[config.mk]
export PLATFORM = asap7
export DESIGN_NAME = ocp_reg_target
export DESIGN_NICKNAME = d
export VERILOG_FILES = /design/src/rtl/ocp_reg_target.sv
export SDC_FILE = /design/constraint.sdc
export NUM_CORES = 1
export LEC_CHECK = 0
export ABC_AREA = 1
export CAP_MARGIN = 20
export CORE_UTILIZATION = 35
export CORNER = BC
export DETAILED_ROUTE_END_ITERATION = 6
export DONT_BUFFER_PORTS = 1
export PLACE_DENSITY = 0.53
export SLEW_MARGIN = 0
export SYNTH_ARGS = -nofsm -noshare
export SYNTH_HDL_FRONTEND = slang
export SYNTH_SLANG_ARGS = --single-unit
[constraint.sdc]
# times in ps, capacitances in fF
create_clock -name clk -period 230 [get_ports clk]
set_input_delay 23 -clock clk [delete_from_list [all_inputs] [get_ports clk]]
set_output_delay 23 -clock clk [all_outputs]
set_load 3 [all_outputs]
[src/rtl/ocp_reg_target.sv]
// ocp_reg_target: register-bank responder for the 8-bit OCP-style bridge.
// Holds N_RW read/write bytes, exposes N_RO status bytes, a sticky error
// register at 0xFE and a constant ID at 0xFF. Reads answer with a one-cycle
// SResp pulse RD_LATENCY cycles after the accept cycle; writes are posted.
module ocp_reg_target #(
  parameter int         N_RW        = 4,
  parameter int         N_RO        = 4,
  parameter int         ACCEPT_WAIT = 0,
  parameter int         RD_LATENCY  = 1,
  parameter logic [7:0] RESET_VAL   = 8'h00,
  parameter logic [7:0] ID_VALUE    = 8'hA5
) (
  input  logic                clk,
  input  logic                reset_n,
  input  logic [2:0]          MCmd,
  input  logic [7:0]          MAddr,
  input  logic [7:0]          MData,
  output logic                SCmdAccept,
  output logic [7:0]          SData,
  output logic [1:0]          SResp,
  output logic [8*N_RW-1:0]   reg_rw_out,
  input  logic [8*N_RO-1:0]   status_in,
  output logic                wr_pulse,
  output logic [5:0]          wr_index
);

  localparam logic [2:0] CMD_IDLE = 3'b000;
  localparam logic [2:0] CMD_WR   = 3'b001;
  localparam logic [2:0] CMD_RD   = 3'b010;
  localparam logic [1:0] RESP_DVA = 2'b01;
  localparam logic [1:0] RESP_ERR = 2'b11;

  typedef enum logic [1:0] {S_IDLE, S_WAIT, S_ACCEPT, S_RESP} state_t;

  state_t     state_q, state_d;
  logic [3:0] cnt_q, cnt_d;
  logic [7:0] rw_q [N_RW];
  logic [1:0] errstat_q, errstat_d;
  logic [7:0] rdata_q;
  logic [1:0] resp_q;
  logic       wr_pulse_q;
  logic [5:0] wr_index_q;

  logic       rw_hit, ro_hit, rd_err;
  logic [7:0] rd_data;
  logic       accept, is_wr, is_rd, is_illegal, resp_now;

  assign accept     = (state_q == S_ACCEPT);
  assign is_wr      = (MCmd == CMD_WR);
  assign is_rd      = (MCmd == CMD_RD);
  assign is_illegal = (MCmd != CMD_IDLE) && !is_wr && !is_rd;

  // Address decode and read-data mux for the command currently presented.
  always_comb begin
    rw_hit  = 1'b0;
    ro_hit  = 1'b0;
    rd_err  = 1'b0;
    rd_data = 8'h00;
    for (int i = 0; i < N_RW; i++) begin
      if (MAddr == 8'(i)) begin
        rw_hit  = 1'b1;
        rd_data = rw_q[i];
      end
    end
    for (int i = 0; i < N_RO; i++) begin
      if (MAddr == 8'(128 + i)) begin
        ro_hit  = 1'b1;
        rd_data = status_in[8*i +: 8];
      end
    end
    if (!rw_hit && !ro_hit) begin
      if (MAddr == 8'hFE)      rd_data = {6'b0, errstat_q};
      else if (MAddr == 8'hFF) rd_data = ID_VALUE;
      else                     rd_err  = 1'b1;
    end
  end

  // Sticky error update: a read of 0xFE clears, a concurrent error set wins.
  always_comb begin
    errstat_d = errstat_q;
    if (accept) begin
      if (is_rd && MAddr == 8'hFE) errstat_d = 2'b00;
      if (is_wr && !rw_hit)        errstat_d[0] = 1'b1;
      if (is_illegal)              errstat_d[1] = 1'b1;
    end
  end

  // Next-state logic: IDLE -> (WAIT) -> ACCEPT -> (RESP) -> IDLE.
  always_comb begin
    state_d = state_q;
    cnt_d   = cnt_q;
    case (state_q)
      S_IDLE: begin
        if (MCmd != CMD_IDLE) begin
          if (ACCEPT_WAIT == 0) begin
            state_d = S_ACCEPT;
          end else begin
            state_d = S_WAIT;
            cnt_d   = 4'(ACCEPT_WAIT);
          end
        end
      end
      S_WAIT: begin
        cnt_d = cnt_q - 4'd1;
        if (cnt_q <= 4'd1) state_d = S_ACCEPT;
      end
      S_ACCEPT: begin
        if (is_rd) begin
          state_d = S_RESP;
          cnt_d   = 4'(RD_LATENCY - 1);
        end else begin
          state_d = S_IDLE;
        end
      end
      S_RESP: begin
        if (cnt_q == 4'd0) state_d = S_IDLE;
        else               cnt_d   = cnt_q - 4'd1;
      end
      default: state_d = S_IDLE;
    endcase
  end

  // State, register bank and captured response; all effects land at the accept edge.
  always_ff @(posedge clk or negedge reset_n) begin
    if (!reset_n) begin
      state_q    <= S_IDLE;
      cnt_q      <= 4'd0;
      errstat_q  <= 2'b00;
      rdata_q    <= 8'h00;
      resp_q     <= 2'b00;
      wr_pulse_q <= 1'b0;
      wr_index_q <= 6'd0;
      for (int i = 0; i < N_RW; i++) rw_q[i] <= RESET_VAL;
    end else begin
      state_q    <= state_d;
      cnt_q      <= cnt_d;
      errstat_q  <= errstat_d;
      wr_pulse_q <= 1'b0;
      if (accept) begin
        if (is_wr && rw_hit) begin
          for (int i = 0; i < N_RW; i++) begin
            if (MAddr == 8'(i)) rw_q[i] <= MData;
          end
          wr_pulse_q <= 1'b1;
          wr_index_q <= MAddr[5:0];
        end
        if (is_rd) begin
          rdata_q <= rd_err ? 8'h00 : rd_data;
          resp_q  <= rd_err ? RESP_ERR : RESP_DVA;
        end
      end
    end
  end

  assign resp_now   = (state_q == S_RESP) && (cnt_q == 4'd0);
  assign SCmdAccept = accept;
  assign SResp      = resp_now ? resp_q : 2'b00;
  assign SData      = resp_now ? rdata_q : 8'h00;
  assign wr_pulse   = wr_pulse_q;
  assign wr_index   = wr_index_q;

  for (genvar g = 0; g < N_RW; g++) begin : g_rw_out
    assign reg_rw_out[8*g +: 8] = rw_q[g];
  end

endmodule
==> results.tsv, run 1 <==
stage	metric	value	unit
floorplan	die_h	14.13	um
route	detailedRoute.firstPassIterationCount	4	
worst_setup_path	path_cells	NOR2x2 > AND4x1 > AND2x4 > NOR2x1 > AO21x1 > BUFx2	
power	share_clk_of_total_power	31.6	%
cells_and_area	area_growth	20.32	%
sta	final_period_minus_worst_setup_slack	219.0	ps
run_status	status	finished clean	
floorplan	design.core.area	143.7	um^2
floorplan	start_util	35.85	%
sta	drv_slew	0	
yosys	ys_seq_elements	57	
power	total_switching_power	0.3666	mW
route	route.detailed.vias_per_inst	6.078	
power	power_frac_comb	29.9	%
cells_and_area	post_route_cells_drive_above_1_share	25.73	%
clock_network	cts.sinks	57	
sta	clock-skew-final	2.813	ps
worst_setup_path	worstPathArrival	262	ps
grt	number_of_global_route_vias_before_repair	3520	
yosys	ys.warnings.count	1	
route	length_of_routed_m4_wiring	141	um
floorplan	die_width	14.13	um
yosys	synth_xor_xnor_area_share	0.3114	%
yosys	synth.yosys.seq_area_share	41.95	%
yosys	synth_top_area_share	41.95	%
clock_network	worst_skew_pair.late_latency	46	ps
power	report.power.total	1.063	mW
yosys	post_synth_num_cell_types	29	
clock_network	tritoncts	done	
sta	rsz0062_at_grt	no	
worst_setup_path	cp_slowest_stage_delay	61	ps
clock_network	numCtsBuffers	9	
route	drt.antenna.violating_nets	0	
route	detailroute.via_count	3653	
yosys	yosys_most_used_dff	DFFASRHQNx1_ASAP7_75t_R	
worst_setup_path	timing.critical_path.required	273	ps
worst_setup_path	critical-path-slowest-cell	DFFASRHQNx1_ASAP7_75t_R	
yosys	simple_gate_area_share_of_the_yosys_netlist	30.88	%
worst_setup_path	critical_path_class	flop to flop	
sta	tns	0	ps
placement	placement.io_buffers	0	
sta	worst_pin_slew	209.9	ps
grt	maximum_number_of_pins_on_one_net_before_global_route_repair	58	
route	remaining_drc_errors	0	
sta	clock.fmax	4566	MHz
worst_hold_path	kind_of_path_behind_the_tightest_hold_check	primary input to flop	
cells_and_area	layout.cells.most_common_list	70 x NOR2x1_ASAP7_75t_R, 68 x INVx1_ASAP7_75t_R, 57 x DFFASRHQNx1_ASAP7_75t_R, 57 x TIEHIx1_ASAP7_75t_R, 54 x BUFx2_ASAP7_75t_R	
clock_network	cts.clk_slew.worst_paths	16	ps
grt	grt_util_all_layers	7.685	%
yosys	post_synth_main_area_contributors	DFFASRHQNx1_ASAP7_75t_R 42%, NOR2x1_ASAP7_75t_R 12%, AO21x1_ASAP7_75t_R 6.1%	
placement	dp.cells	530	
cells_and_area	post_layout_nonfiller_instances	601	
route	drt-initial-drc-count	78	
cells_and_area	mostFrequentLayoutCell	NOR2x1_ASAP7_75t_R	
worst_setup_path	worstPathMaxFanout	16	
route	drt-m2-wl	456	um
clock_network	max-clock-path-buffers	2	
yosys	synth_compound_gate_area_share	18.91	%
route	wire_length_reported_by_the_detailed_router	1.205	mm
yosys	synth_top_area_cell	DFFASRHQNx1_ASAP7_75t_R	
sta	final_min_period_over_clock_period	95.22	%
floorplan	core_rows	44	
sta	timing.final.hold_violations	0	
route	route.m3.wl	545	um
placement	placed_wire_length_estimate	897.6	um
sta	timing.final.setup_violations	0	
yosys	synth-async-reset-ratio	100.0	%
sta	hold_ws	3.524	ps
yosys	synth.cell_area	51.51	um^2
power	seq_power_share	38.5	%
power	peakVddDrop	4.275	mV
clock_network	cts-root-buf	BUFx4_ASAP7_75t_R	
power	internal_power	0.6962	mW
placement	finalWeightedCongestion	0.5662	
floorplan	die_area	199.7	um^2
sta	slew_headroom	34.42	%
floorplan	io_pins	103	
yosys	synth_area_per_cell	0.1317	um^2
cells_and_area	insertedDiodeCount	0	
grt	grt_first_pass_wirelength	1.840	mm
power	p_leak	32.78	nW
power	powerDensity	17150	nW/um^2
yosys	dominant_combinational_cell_family_by_area_after_synthesis	simple AND/OR/NAND/NOR gates	
run	max_cap_violations	0	
yosys	fraction_of_the_mapped_netlist_area_in_adder_cells	0	%
power	power_switching_share	34.49	%
grt	globalRouteOverflowTotal	0	
cells_and_area	nets	562	
worst_setup_path	timing.critical_path.from_type	flop	
worst_setup_path	worstSetupEndpointType	flop	
route	wl_per_cell	2.005	um
yosys	netlist_instances	391	
clock_network	htree_num_levels	3	
==> flip-flops by register name (all words and copies together) (netlist names) <==
signal and count:
cnt_q 4, wr_index 6, wr_pulse 1, errstat_q 2, rdata_q 8, reg_rw_out 32, state_q 2, resp_q 2
==> power groups by stage <==
stage | clock network (mW) | logic (mW) | registers, mW
2_1_floorplan | 0 | 0.236 | 0.410
3_3_place_gp | 0 | 0.252 | 0.414
3_5_place_dp | 0 | 0.253 | 0.415
4_1_cts | 0.343 | 0.308 | 0.409
5_1_grt | 0.354 | 0.335 | 0.413
6_report | 0.336 | 0.318 | 0.409
==> metal layers <==
| metal | part of all wire (%) | track usage, % | vias up |
|---|---|---|---|
| M1 | - | - | 1405 |
| M2 | 38 | 16.40 | 1972 |
| M3 | 45 | 14.43 | 211 |
| M4 | 12 | 3.865 | 65 |
| M5 | 5.1 | 3.189 | 0 |
| M6 | 0 | 0 | 0 |
| M7 | 0 | 0 | - |
==> cell usage after synthesis (3+ instances only) <==
master	n
AND2x2_ASAP7_75t_R	28
NOR2x1_ASAP7_75t_R	71
NOR3x1_ASAP7_75t_R	6
AOI211x1_ASAP7_75t_R	5
NAND2x1_ASAP7_75t_R	36
AOI21x1_ASAP7_75t_R	12
NAND2x2_ASAP7_75t_R	4
AOI22x1_ASAP7_75t_R	10
AO22x1_ASAP7_75t_R	5
AND4x1_ASAP7_75t_R	3
OAI21x1_ASAP7_75t_R	10
AND3x1_ASAP7_75t_R	6
INVx1_ASAP7_75t_R	68
AO21x2_ASAP7_75t_R	4
DFFASRHQNx1_ASAP7_75t_R	57
NOR2x2_ASAP7_75t_R	7
OA21x2_ASAP7_75t_R	5
AO21x1_ASAP7_75t_R	36
BUFx6f_ASAP7_75t_R	5
==> final timing paths <==
path	from	end	slack [ps]	cells after the start
max	state_q[1]	reg_rw_out[30]	11	6
min	MData[4]	reg_rw_out[12]	4	3
max reg2reg	state_q[1]	reg_rw_out[30]	11	6
min reg2reg	resp_q[0]	resp_q[0]	39	1
max in group asynchronous	reset_n	wr_index[5]	171	1
min in group asynchronous	reset_n	resp_q[0]	11	1
==> stage by stage <==
stage / utilization [%] / worst slack, ps / area [um^2]
CTS: 42.96 / 2.025 / 61.73
finish: 43.13 / 11.00 / 61.98
floorplan: - / 29.56 / 53.96
global placement: 38.84 / 27.20 / 55.81
detailed placement: 38.84 / 24.88 / 55.81
global route: 43.13 / 3.184 / 61.98
==> cells by family after synthesis <==
group | after synthesis
other cells | 1
xor+xnor | 1
simple gates | 166
flops | 57
compound gates | 88
buf+inv | 78
==> layout make-up <==
type | instances | area, um^2
fill | 796 | 81.72
multi-input combinational | 256 | 26.08
sequential | 57 | 21.61
timing repair buffer | 57 | 4.199
inverter | 71 | 3.164
tap | 88 | 2.566
tie | 57 | 2.493
clock buffer | 12 | 1.618
clock inverter | 3 | 0.2479
==> worst max-delay path: cells and delay by family (launching register included) <==
family / cells / cell delay [ps]
and+or+nand+nor: 4 / 112
DFF: 1 / 61
AOI/OAI and AO/OA: 1 / 17
buffers and inverters: 1 / 13
==> repair_timing <==
item                       CTS  global route
setup endpoints to repair   10            10
cloned                       1             0
hold endpoints to repair   100             2
pin swaps                    1             2
setup buffers                0             1
resized for setup            3             1
hold buffers                52             2
(Power assumes the default switching activity.)
==> run 2: changes to the inputs <==
ABC_AREA = 0   (was 1)
HOLD_SLACK_MARGIN = 15.0   (was default)
==> run 2 against run 1 <==
  * Synthesized cell count fell by 13%
  * Final cell count fell by 3.7%
  * Core utilization rose by 2.8 points
  * Clock power barely moved
  * First-iteration DRC count rose by 63%
  * Critical path type is now flop to output pin
  * Largest power group unchanged
==> results.tsv, run 2 <==
stage	metric	value	unit	change
cells_and_area	ff_latch_area	21.61	um^2	unchanged
worst_hold_path	kind_of_path_behind_the_tightest_hold_check	primary input to asynchronous set/reset pin		
worst_setup_path	timing.critical_path.from_type	flop		
worst_setup_path	critical_path_class	flop to output pin		
sta	slew_headroom	34.54	%	+0.12 points
worst_setup_path	worstPathMaxFanout	5		-11
clock_network	tritoncts	done		
cells_and_area	fillers	733		-7.9%
route	route.detailed.vias_per_inst	6.789		+12%
sta	drv_slew	0		unchanged
worst_setup_path	timing.critical_path.required	207	ps	-66 ps
placement	dp.cells	468		-12%
route	detailroute.via_count	3931		+7.6%
power	peakVddDrop	5.457	mV	+28%
run_status	status	finished clean		
sta	rsz0062_at_grt	no		
worst_setup_path	cp_slowest_stage_delay	47	ps	-14 ps
sta	tns	0	ps	unchanged
placement	placement.io_buffers	0		unchanged
yosys	post_synth_num_cell_types	37		+28%
yosys	synth-async-reset-ratio	100.0	%	unchanged
route	drt-initial-drc-count	127		+63%
worst_setup_path	cp-endpoint	SData[6]		
worst_setup_path	cp.depth	4		-2
clock_network	cts.sinks	57		unchanged
cells_and_area	post_route_cells_drive_above_1_share	34.55	%	+8.8 points
yosys	synth.yosys.seq_area_share	45.24	%	+3.3 points
sta	clock-skew-final	2.444	ps	-0.3690 ps
worst_setup_path	worstPathArrival	196	ps	-66 ps
worst_setup_path	critical_path_buf_inv_count	0		-1
grt	maximum_number_of_pins_on_one_net_before_global_route_repair	58		unchanged
worst_setup_path	startpoint_of_the_lowest_slack_register_to_register_path	state_q[1]		
yosys	synth_top_area_cell	DFFASRHQNx1_ASAP7_75t_R		
sta	clock.fmax	4561	MHz	-0.12%
worst_setup_path	worstSetupEndpointType	output pin		
yosys	synth.cell_area	47.76	um^2	-7.3%
clock_network	htree_num_levels	3		unchanged
floorplan	core_rows	42		-4.5%
cells_and_area	largest_reg_flops	32		unchanged
cells_and_area	mostFrequentLayoutCell	BUFx2_ASAP7_75t_R		
placement	finalWeightedCongestion	0.5744		+1.4%
route	detailedRoute.firstPassIterationCount	4		unchanged
cells_and_area	nets	544		-3.2%
worst_setup_path	critical-path-slowest-cell	DFFASRHQNx1_ASAP7_75t_R		
cells_and_area	insertedDiodeCount	0		unchanged
clock_network	worst_skew_pair.late_latency	46	ps	about the same
floorplan	io_pins	103		unchanged
worst_setup_path	setup.reg_to_reg.worst_slack	16	ps	+5 ps
power	powerDensity	18700	nW/um^2	+9.1%
worst_setup_path	cell_type_group_with_the_largest_total_delay_on_the_critical_path	simple AND/OR/NAND/NOR gates		
sta	worst_pin_slew	209.5	ps	-0.3856 ps
route	wire_length_reported_by_the_detailed_router	1.296	mm	+7.6%
cells_and_area	layout.cells.most_common_list	93 x BUFx2_ASAP7_75t_R, 57 x DFFASRHQNx1_ASAP7_75t_R, 57 x TIEHIx1_ASAP7_75t_R, 52 x INVx1_ASAP7_75t_R, 46 x NOR2x1_ASAP7_75t_R		
yosys	most_instantiated_library_cell_after_synthesis	DFFASRHQNx1_ASAP7_75t_R		
floorplan	die_area	187.2	um^2	-6.3%
floorplan	design.core.area	131.7	um^2	-8.4%
sta	final_min_period_over_clock_period	95.33	%	+0.12 points
grt	grt_first_pass_wirelength	1.960	mm	+6.5%
sta	timing.final.hold_violations	0		unchanged
route	remaining_drc_errors	0		unchanged
yosys	post_synth_main_area_contributors	DFFASRHQNx1_ASAP7_75t_R 45%, NOR2x1_ASAP7_75t_R 8.4%, AO21x1_ASAP7_75t_R 5.1%		
grt	number_of_global_route_vias_before_repair	3687		+4.7%
clock_network	cts.clk_slew.worst_paths	14	ps	about the same
yosys	ys.warnings.count	1		unchanged
sta	timing.final.setup_violations	0		unchanged
worst_setup_path	rr_endpoint	rdata_q[3]		
route	wl_per_cell	2.238	um	+12%
power	p_leak	34.44	nW	+5.1%
cells_and_area	multiInputGateArea	22.06	um^2	-15%
clock_network	cts-root-buf	BUFx4_ASAP7_75t_R		
floorplan	die_width	13.68	um	-3.2%
yosys	synthTopCellsByCount	57 x DFFASRHQNx1_ASAP7_75t_R, 52 x INVx1_ASAP7_75t_R, 46 x NOR2x1_ASAP7_75t_R		
worst_setup_path	startpoint	cnt_q[1]		
route	drt.antenna.violating_nets	0		unchanged
yosys	yosys_most_used_dff	DFFASRHQNx1_ASAP7_75t_R		
clock_network	numCtsBuffers	9		unchanged
clock_network	max-clock-path-buffers	2		unchanged
floorplan	start_util	36.28	%	+0.43 points
grt	grt_util_all_layers	8.444	%	+0.76 points
floorplan	die_h	13.68	um	-3.2%
yosys	netlist_instances	340		-13%
grt	globalRouteOverflowTotal	0		unchanged
yosys	synth_top_area_share	45.24	%	+3.3 points
worst_setup_path	worst-r2r-cell-count	8		+2
yosys	ys_seq_elements	57		unchanged
worst_setup_path	path_cells	AND3x1 > NAND2x1 > OR3x2 > NOR2x1		
cells_and_area	area_growth	26.65	%	
yosys	synth_area_per_cell	0.1405	um^2	+6.6%
run	max_cap_violations	0		unchanged
sta	final_period_minus_worst_setup_slack	219.3	ps	+0.2669 ps
placement	placed_wire_length_estimate	903.6	um	+0.67%
cells_and_area	post_layout_nonfiller_instances	579		-3.7%
run 2: stage by stage:
| stage | power, mW | hold slack, ps | util [%] | cell area, um^2 | setup WS [ps] |
|---|---|---|---|---|---|
| after floorplan | 0.6870 | 6.097 | - | 50.21 | 24.24 |
| after global placement | 0.7118 | 12.67 | 39.11 | 51.50 | 32.00 |
| after detailed placement | 0.7156 | 13.36 | 39.11 | 51.50 | 30.75 |
| after CTS | 1.127 | 15.21 | 45.70 | 60.17 | 0.1666 |
| after global routing | 1.171 | 15.53 | 45.95 | 60.49 | 1.279 |
| final | 1.131 | 12.22 | 45.95 | 60.49 | 10.73 |
run 2: report_power, final:
group          switching, mW  internal (mW)
clock network          0.138          0.202
logic                  0.155          0.168
registers             0.0538          0.415
total                  0.347          0.785
run 2: layer usage:
metal | track usage, % | vias up | routed length, um
M5 | 4.337 | 0 | 81
M2 | 18.34 | 2119 | 485
M7 | 0 | - | 0
M1 | - | 1418 | -
M4 | 2.953 | 84 | 129
M3 | 16.00 | 310 | 600
M6 | 0 | 0 | 0
run 2: cell families (layout without fill, tap and decap cells):
family / count (synthesis) / in the layout / share of synthesized area [%]
xor gates and xnor gates: 2 / 2 / 0.6716
DFF: 57 / 57 / 45.24
buffers and inverters: 72 / 170 / 8.730
other: 1 / 57 / 0.09158
AOI/OAI and AO/OA: 93 / 93 / 22.83
and+or+nand+nor: 115 / 116 / 22.44
run 2: timing repair:
action | in CTS | in global routing
hold endpoints to repair | 105 | 2
hold buffers | 91 | 2
gates cloned | 1 | 0
setup buffers | 0 | 2
setup endpoints to repair | 10 | 10
gates resized for setup | 2 | 0
pin swaps | 1 | 0
run 2: final cells by class:
type                    count  share of cell area [%]
tie cells                  57                   4.121
clock buffers              14                   3.061
clock inverters             1                  0.1205
multi-input cells         211                   36.47
repair buffers            102                   12.61
inverters                  53                   3.856
flip-flops and latches     57                   35.72
well taps                  84                   4.049
run 2: worst min-delay path by stage:
stage	slack (ps)	to	startpoint
after floorplan	6	cnt_q[0]	reset_n
after global placement	13	rdata_q[6]	reset_n
after detailed placement	13	rdata_q[6]	reset_n
after CTS	15	wr_index[1]	MAddr[1]
after global routing	16	reg_rw_out[15]	MData[7]
final	12	rdata_q[6]	reset_n
run 2: worst register-to-register path, stage delays in order, from the launching register on:
cell and delay (ps):
DFFASRHQNx1_ASAP7_75t_R 57, OR5x1_ASAP7_75t_R 44, BUFx6f_ASAP7_75t_R 25, AO221x1_ASAP7_75t_R 29, BUFx2_ASAP7_75t_R 14, INVx1_ASAP7_75t_R 5, BUFx2_ASAP7_75t_R 13, AOI22x1_ASAP7_75t_R 8
BUFx2_ASAP7_75t_R 15
==> run 3: changes to the inputs <==
CAP_MARGIN = default   (was 20)
REMOVE_ABC_BUFFERS = 1   (was default)
==> run 3 against run 2 <==
  * Cell area rose by 0.46%
  * Die area unchanged
  * Via count grew 0.13%
  * Clock power rose by 10%
  * Register-to-register slack got worse by 3 ps
  * Setup slack improved by 0.93 ps
  * Combinational power hardly changed
  * Critical path depth unchanged
  * First-iteration DRC count decreased by 42%
  * Core utilization grew 0.21 points
  * Largest cell class unchanged
  * Largest power group unchanged
==> results.tsv, run 3 (same netlist as run 2, synthesis figures left out) <==
stage	metric	value	unit	change
run_status	status	finished clean		
placement	finalWeightedCongestion	0.5760		+0.28%
cells_and_area	mostFrequentLayoutCell	BUFx2_ASAP7_75t_R		
worst_setup_path	timing.critical_path.required	207	ps	about the same
sta	rsz0062_at_grt	no		
clock_network	tritoncts	done		
cells_and_area	postLayoutCellArea	60.77	um^2	+0.46%
cells_and_area	insertedDiodeCount	0		unchanged
power	seq_power_share	40.3	%	-1.2 points
route	drt-m2-wl	498	um	+2.7%
clock_network	cts-root-buf	BUFx4_ASAP7_75t_R		
run	max_cap_violations	0		unchanged
cells_and_area	nets	545		+0.18%
route	drt-initial-drc-count	74		-42%
placement	placement.io_buffers	0		unchanged
power	power_frac_comb	27.7	%	-0.8 points
clock_network	max-clock-path-buffers	2		unchanged
cells_and_area	area_growth	27.23	%	
floorplan	design.core.area	131.7	um^2	unchanged
sta	tns	0	ps	unchanged
grt	maximum_number_of_pins_on_one_net_before_global_route_repair	58		unchanged
route	drt.antenna.violating_nets	0		unchanged
power	power_switching_share	29.65	%	-0.99 points
route	wire_length_reported_by_the_detailed_router	1.307	mm	+0.85%
worst_hold_path	kind_of_path_behind_the_tightest_hold_check	primary input to asynchronous set/reset pin		
floorplan	die_width	13.68	um	unchanged
floorplan	die_h	13.68	um	unchanged
worst_setup_path	critical_path_class	flop to output pin		
cells_and_area	post_route_cells_drive_above_1_share	34.88	%	+0.33 points
cells_and_area	layout.cells.most_common_list	92 x BUFx2_ASAP7_75t_R, 57 x DFFASRHQNx1_ASAP7_75t_R, 57 x TIEHIx1_ASAP7_75t_R, 52 x INVx1_ASAP7_75t_R, 46 x NOR2x1_ASAP7_75t_R		
grt	globalRouteOverflowTotal	0		unchanged
floorplan	start_util	36.28	%	unchanged
route	wl_per_cell	2.253	um	+0.67%
route	length_of_routed_m4_wiring	127	um	-1.6%
clock_network	numCtsBuffers	9		unchanged
floorplan	io_pins	103		unchanged
worst_setup_path	worstPathMaxFanout	5		unchanged
sta	slew_headroom	30.07	%	-4.5 points
route	route.detailed.vias_per_inst	6.786		about the same
sta	clock-skew-final	2.495	ps	+0.05153 ps
worst_setup_path	startpoint_of_the_lowest_slack_register_to_register_path	state_q[1]		
power	powerDensity	19230	nW/um^2	+2.8%
power	peakVddDrop	5.576	mV	+2.2%
clock_network	worst_skew_pair.late_latency	46	ps	about the same
floorplan	die_area	187.2	um^2	unchanged
worst_setup_path	timing.critical_path.from_type	flop		
placement	dp_worst_setup_slack	32.32	ps	+1.572 ps
route	route.m3.wl	601	um	+0.17%
sta	timing.final.hold_violations	0		unchanged
route	remaining_drc_errors	0		unchanged
grt	grt_util_all_layers	8.694	%	+0.25 points
placement	placedInstanceArea	51.61	um^2	+0.23%
power	p_leak	34.76	nW	+0.95%
worst_setup_path	setup.reg_to_reg.worst_slack	13	ps	-3 ps
sta	clock.fmax	4580	MHz	+0.42%
sta	post-route-worst-setup-slack	11.66	ps	+0.9259 ps
power	total_switching_power	0.3465	mW	about the same
sta	worst_pin_slew	223.8	ps	+14.29 ps
worst_setup_path	rr_endpoint	rdata_q[3]		
worst_setup_path	worstSetupEndpointType	output pin		
placement	placed_wire_length_estimate	930.3	um	+3.0%
worst_setup_path	worstPathArrival	195	ps	about the same
sta	drv_slew	0		unchanged
sta	final_period_minus_worst_setup_slack	218.3	ps	-0.9259 ps
cells_and_area	largest_reg_flops	32		unchanged
power	share_clk_of_total_power	32.0	%	+2.0 points
sta	final_min_period_over_clock_period	94.93	%	-0.40 points
floorplan	core_rows	42		unchanged
power	internal_power	0.8222	mW	+4.8%
sta	timing.final.setup_violations	0		unchanged
grt	grt_first_pass_wirelength	2.016	mm	+2.9%
clock_network	htree_num_levels	3		unchanged
route	detailedRoute.firstPassIterationCount	4		unchanged
grt	number_of_global_route_vias_before_repair	3696		+0.24%
route	detailroute.via_count	3936		+0.13%
clock_network	cts.clk_slew.worst_paths	14	ps	about the same
worst_setup_path	worst-r2r-cell-count	7		-1
clock_network	cts.sinks	57		unchanged
## run 3: how the worst max path moves through the flow
| stage | start | to | slack [ps] |
|---|---|---|---|
| CTS | cnt_q[1] | SData[5] | 1 |
| finish | cnt_q[1] | SData[5] | 12 |
| floorplan | state_q[0] | rdata_q[0] | -4 |
| global route | cnt_q[1] | SData[5] | 3 |
| global placement | cnt_q[1] | SData[7] | 36 |
| detailed placement | cnt_q[1] | SData[2] | 32 |
## run 3: per-layer routing
metal	GRT usage, %	up-vias	share of wire [%]
M2	19.16	2152	38
M7	0	-	0
M4	3.286	83	9.7
M5	4.077	0	6.0
M6	0	0	0
M1	-	1420	-
M3	16.35	281	46
## run 3: metrics by stage
stage | power [mW] | utilization, % | std cells | hold WS (ps)
after global placement | 0.7115 | 39.20 | 470 | 13.21
after floorplan | 0.6807 | - | 377 | 6.097
after global routing | 1.207 | 46.16 | 580 | 15.29
after detailed placement | 0.7145 | 39.20 | 470 | 12.37
after CTS | 1.161 | 45.96 | 577 | 16.16
final | 1.169 | 46.16 | 580 | 14.22
## run 3: area by class of cell
| cell class | instances | area, um^2 |
|---|---|---|
| fillers | 757 | 70.89 |
| clock buffers | 15 | 2.143 |
| inverters | 53 | 2.333 |
| multi-input cells | 211 | 22.07 |
| well taps | 84 | 2.449 |
| repair buffers | 103 | 7.669 |
| flip-flops and latches | 57 | 21.61 |
| tie cells | 57 | 2.493 |
## run 3: power by group through the flow
stage	Combinational, mW	Sequential (mW)	Clock, mW
finish	0.323	0.471	0.374
CTS	0.310	0.472	0.379
global route	0.339	0.475	0.392
floorplan	0.207	0.473	0
detailed placement	0.237	0.478	0
global placement	0.234	0.477	0
## run 3: critical path, stage by stage (launching register included)
cell,delay (ps)
DFFASRHQNx1_ASAP7_75t_R,49
AND3x2_ASAP7_75t_R,31
NAND2x1_ASAP7_75t_R,13
OR3x2_ASAP7_75t_R,35
NOR2x1_ASAP7_75t_R,19
## run 3: timing repair
item | 4_1_cts | 5_1_grt
hold buffers | 91 | 1
setup endpoints to repair | 10 | 10
setup buffers | 0 | 2
gates resized for setup | 2 | 1
cloned | 1 | 0
endpoints found under the hold margin | 105 | 2
pin swaps | 1 | 0
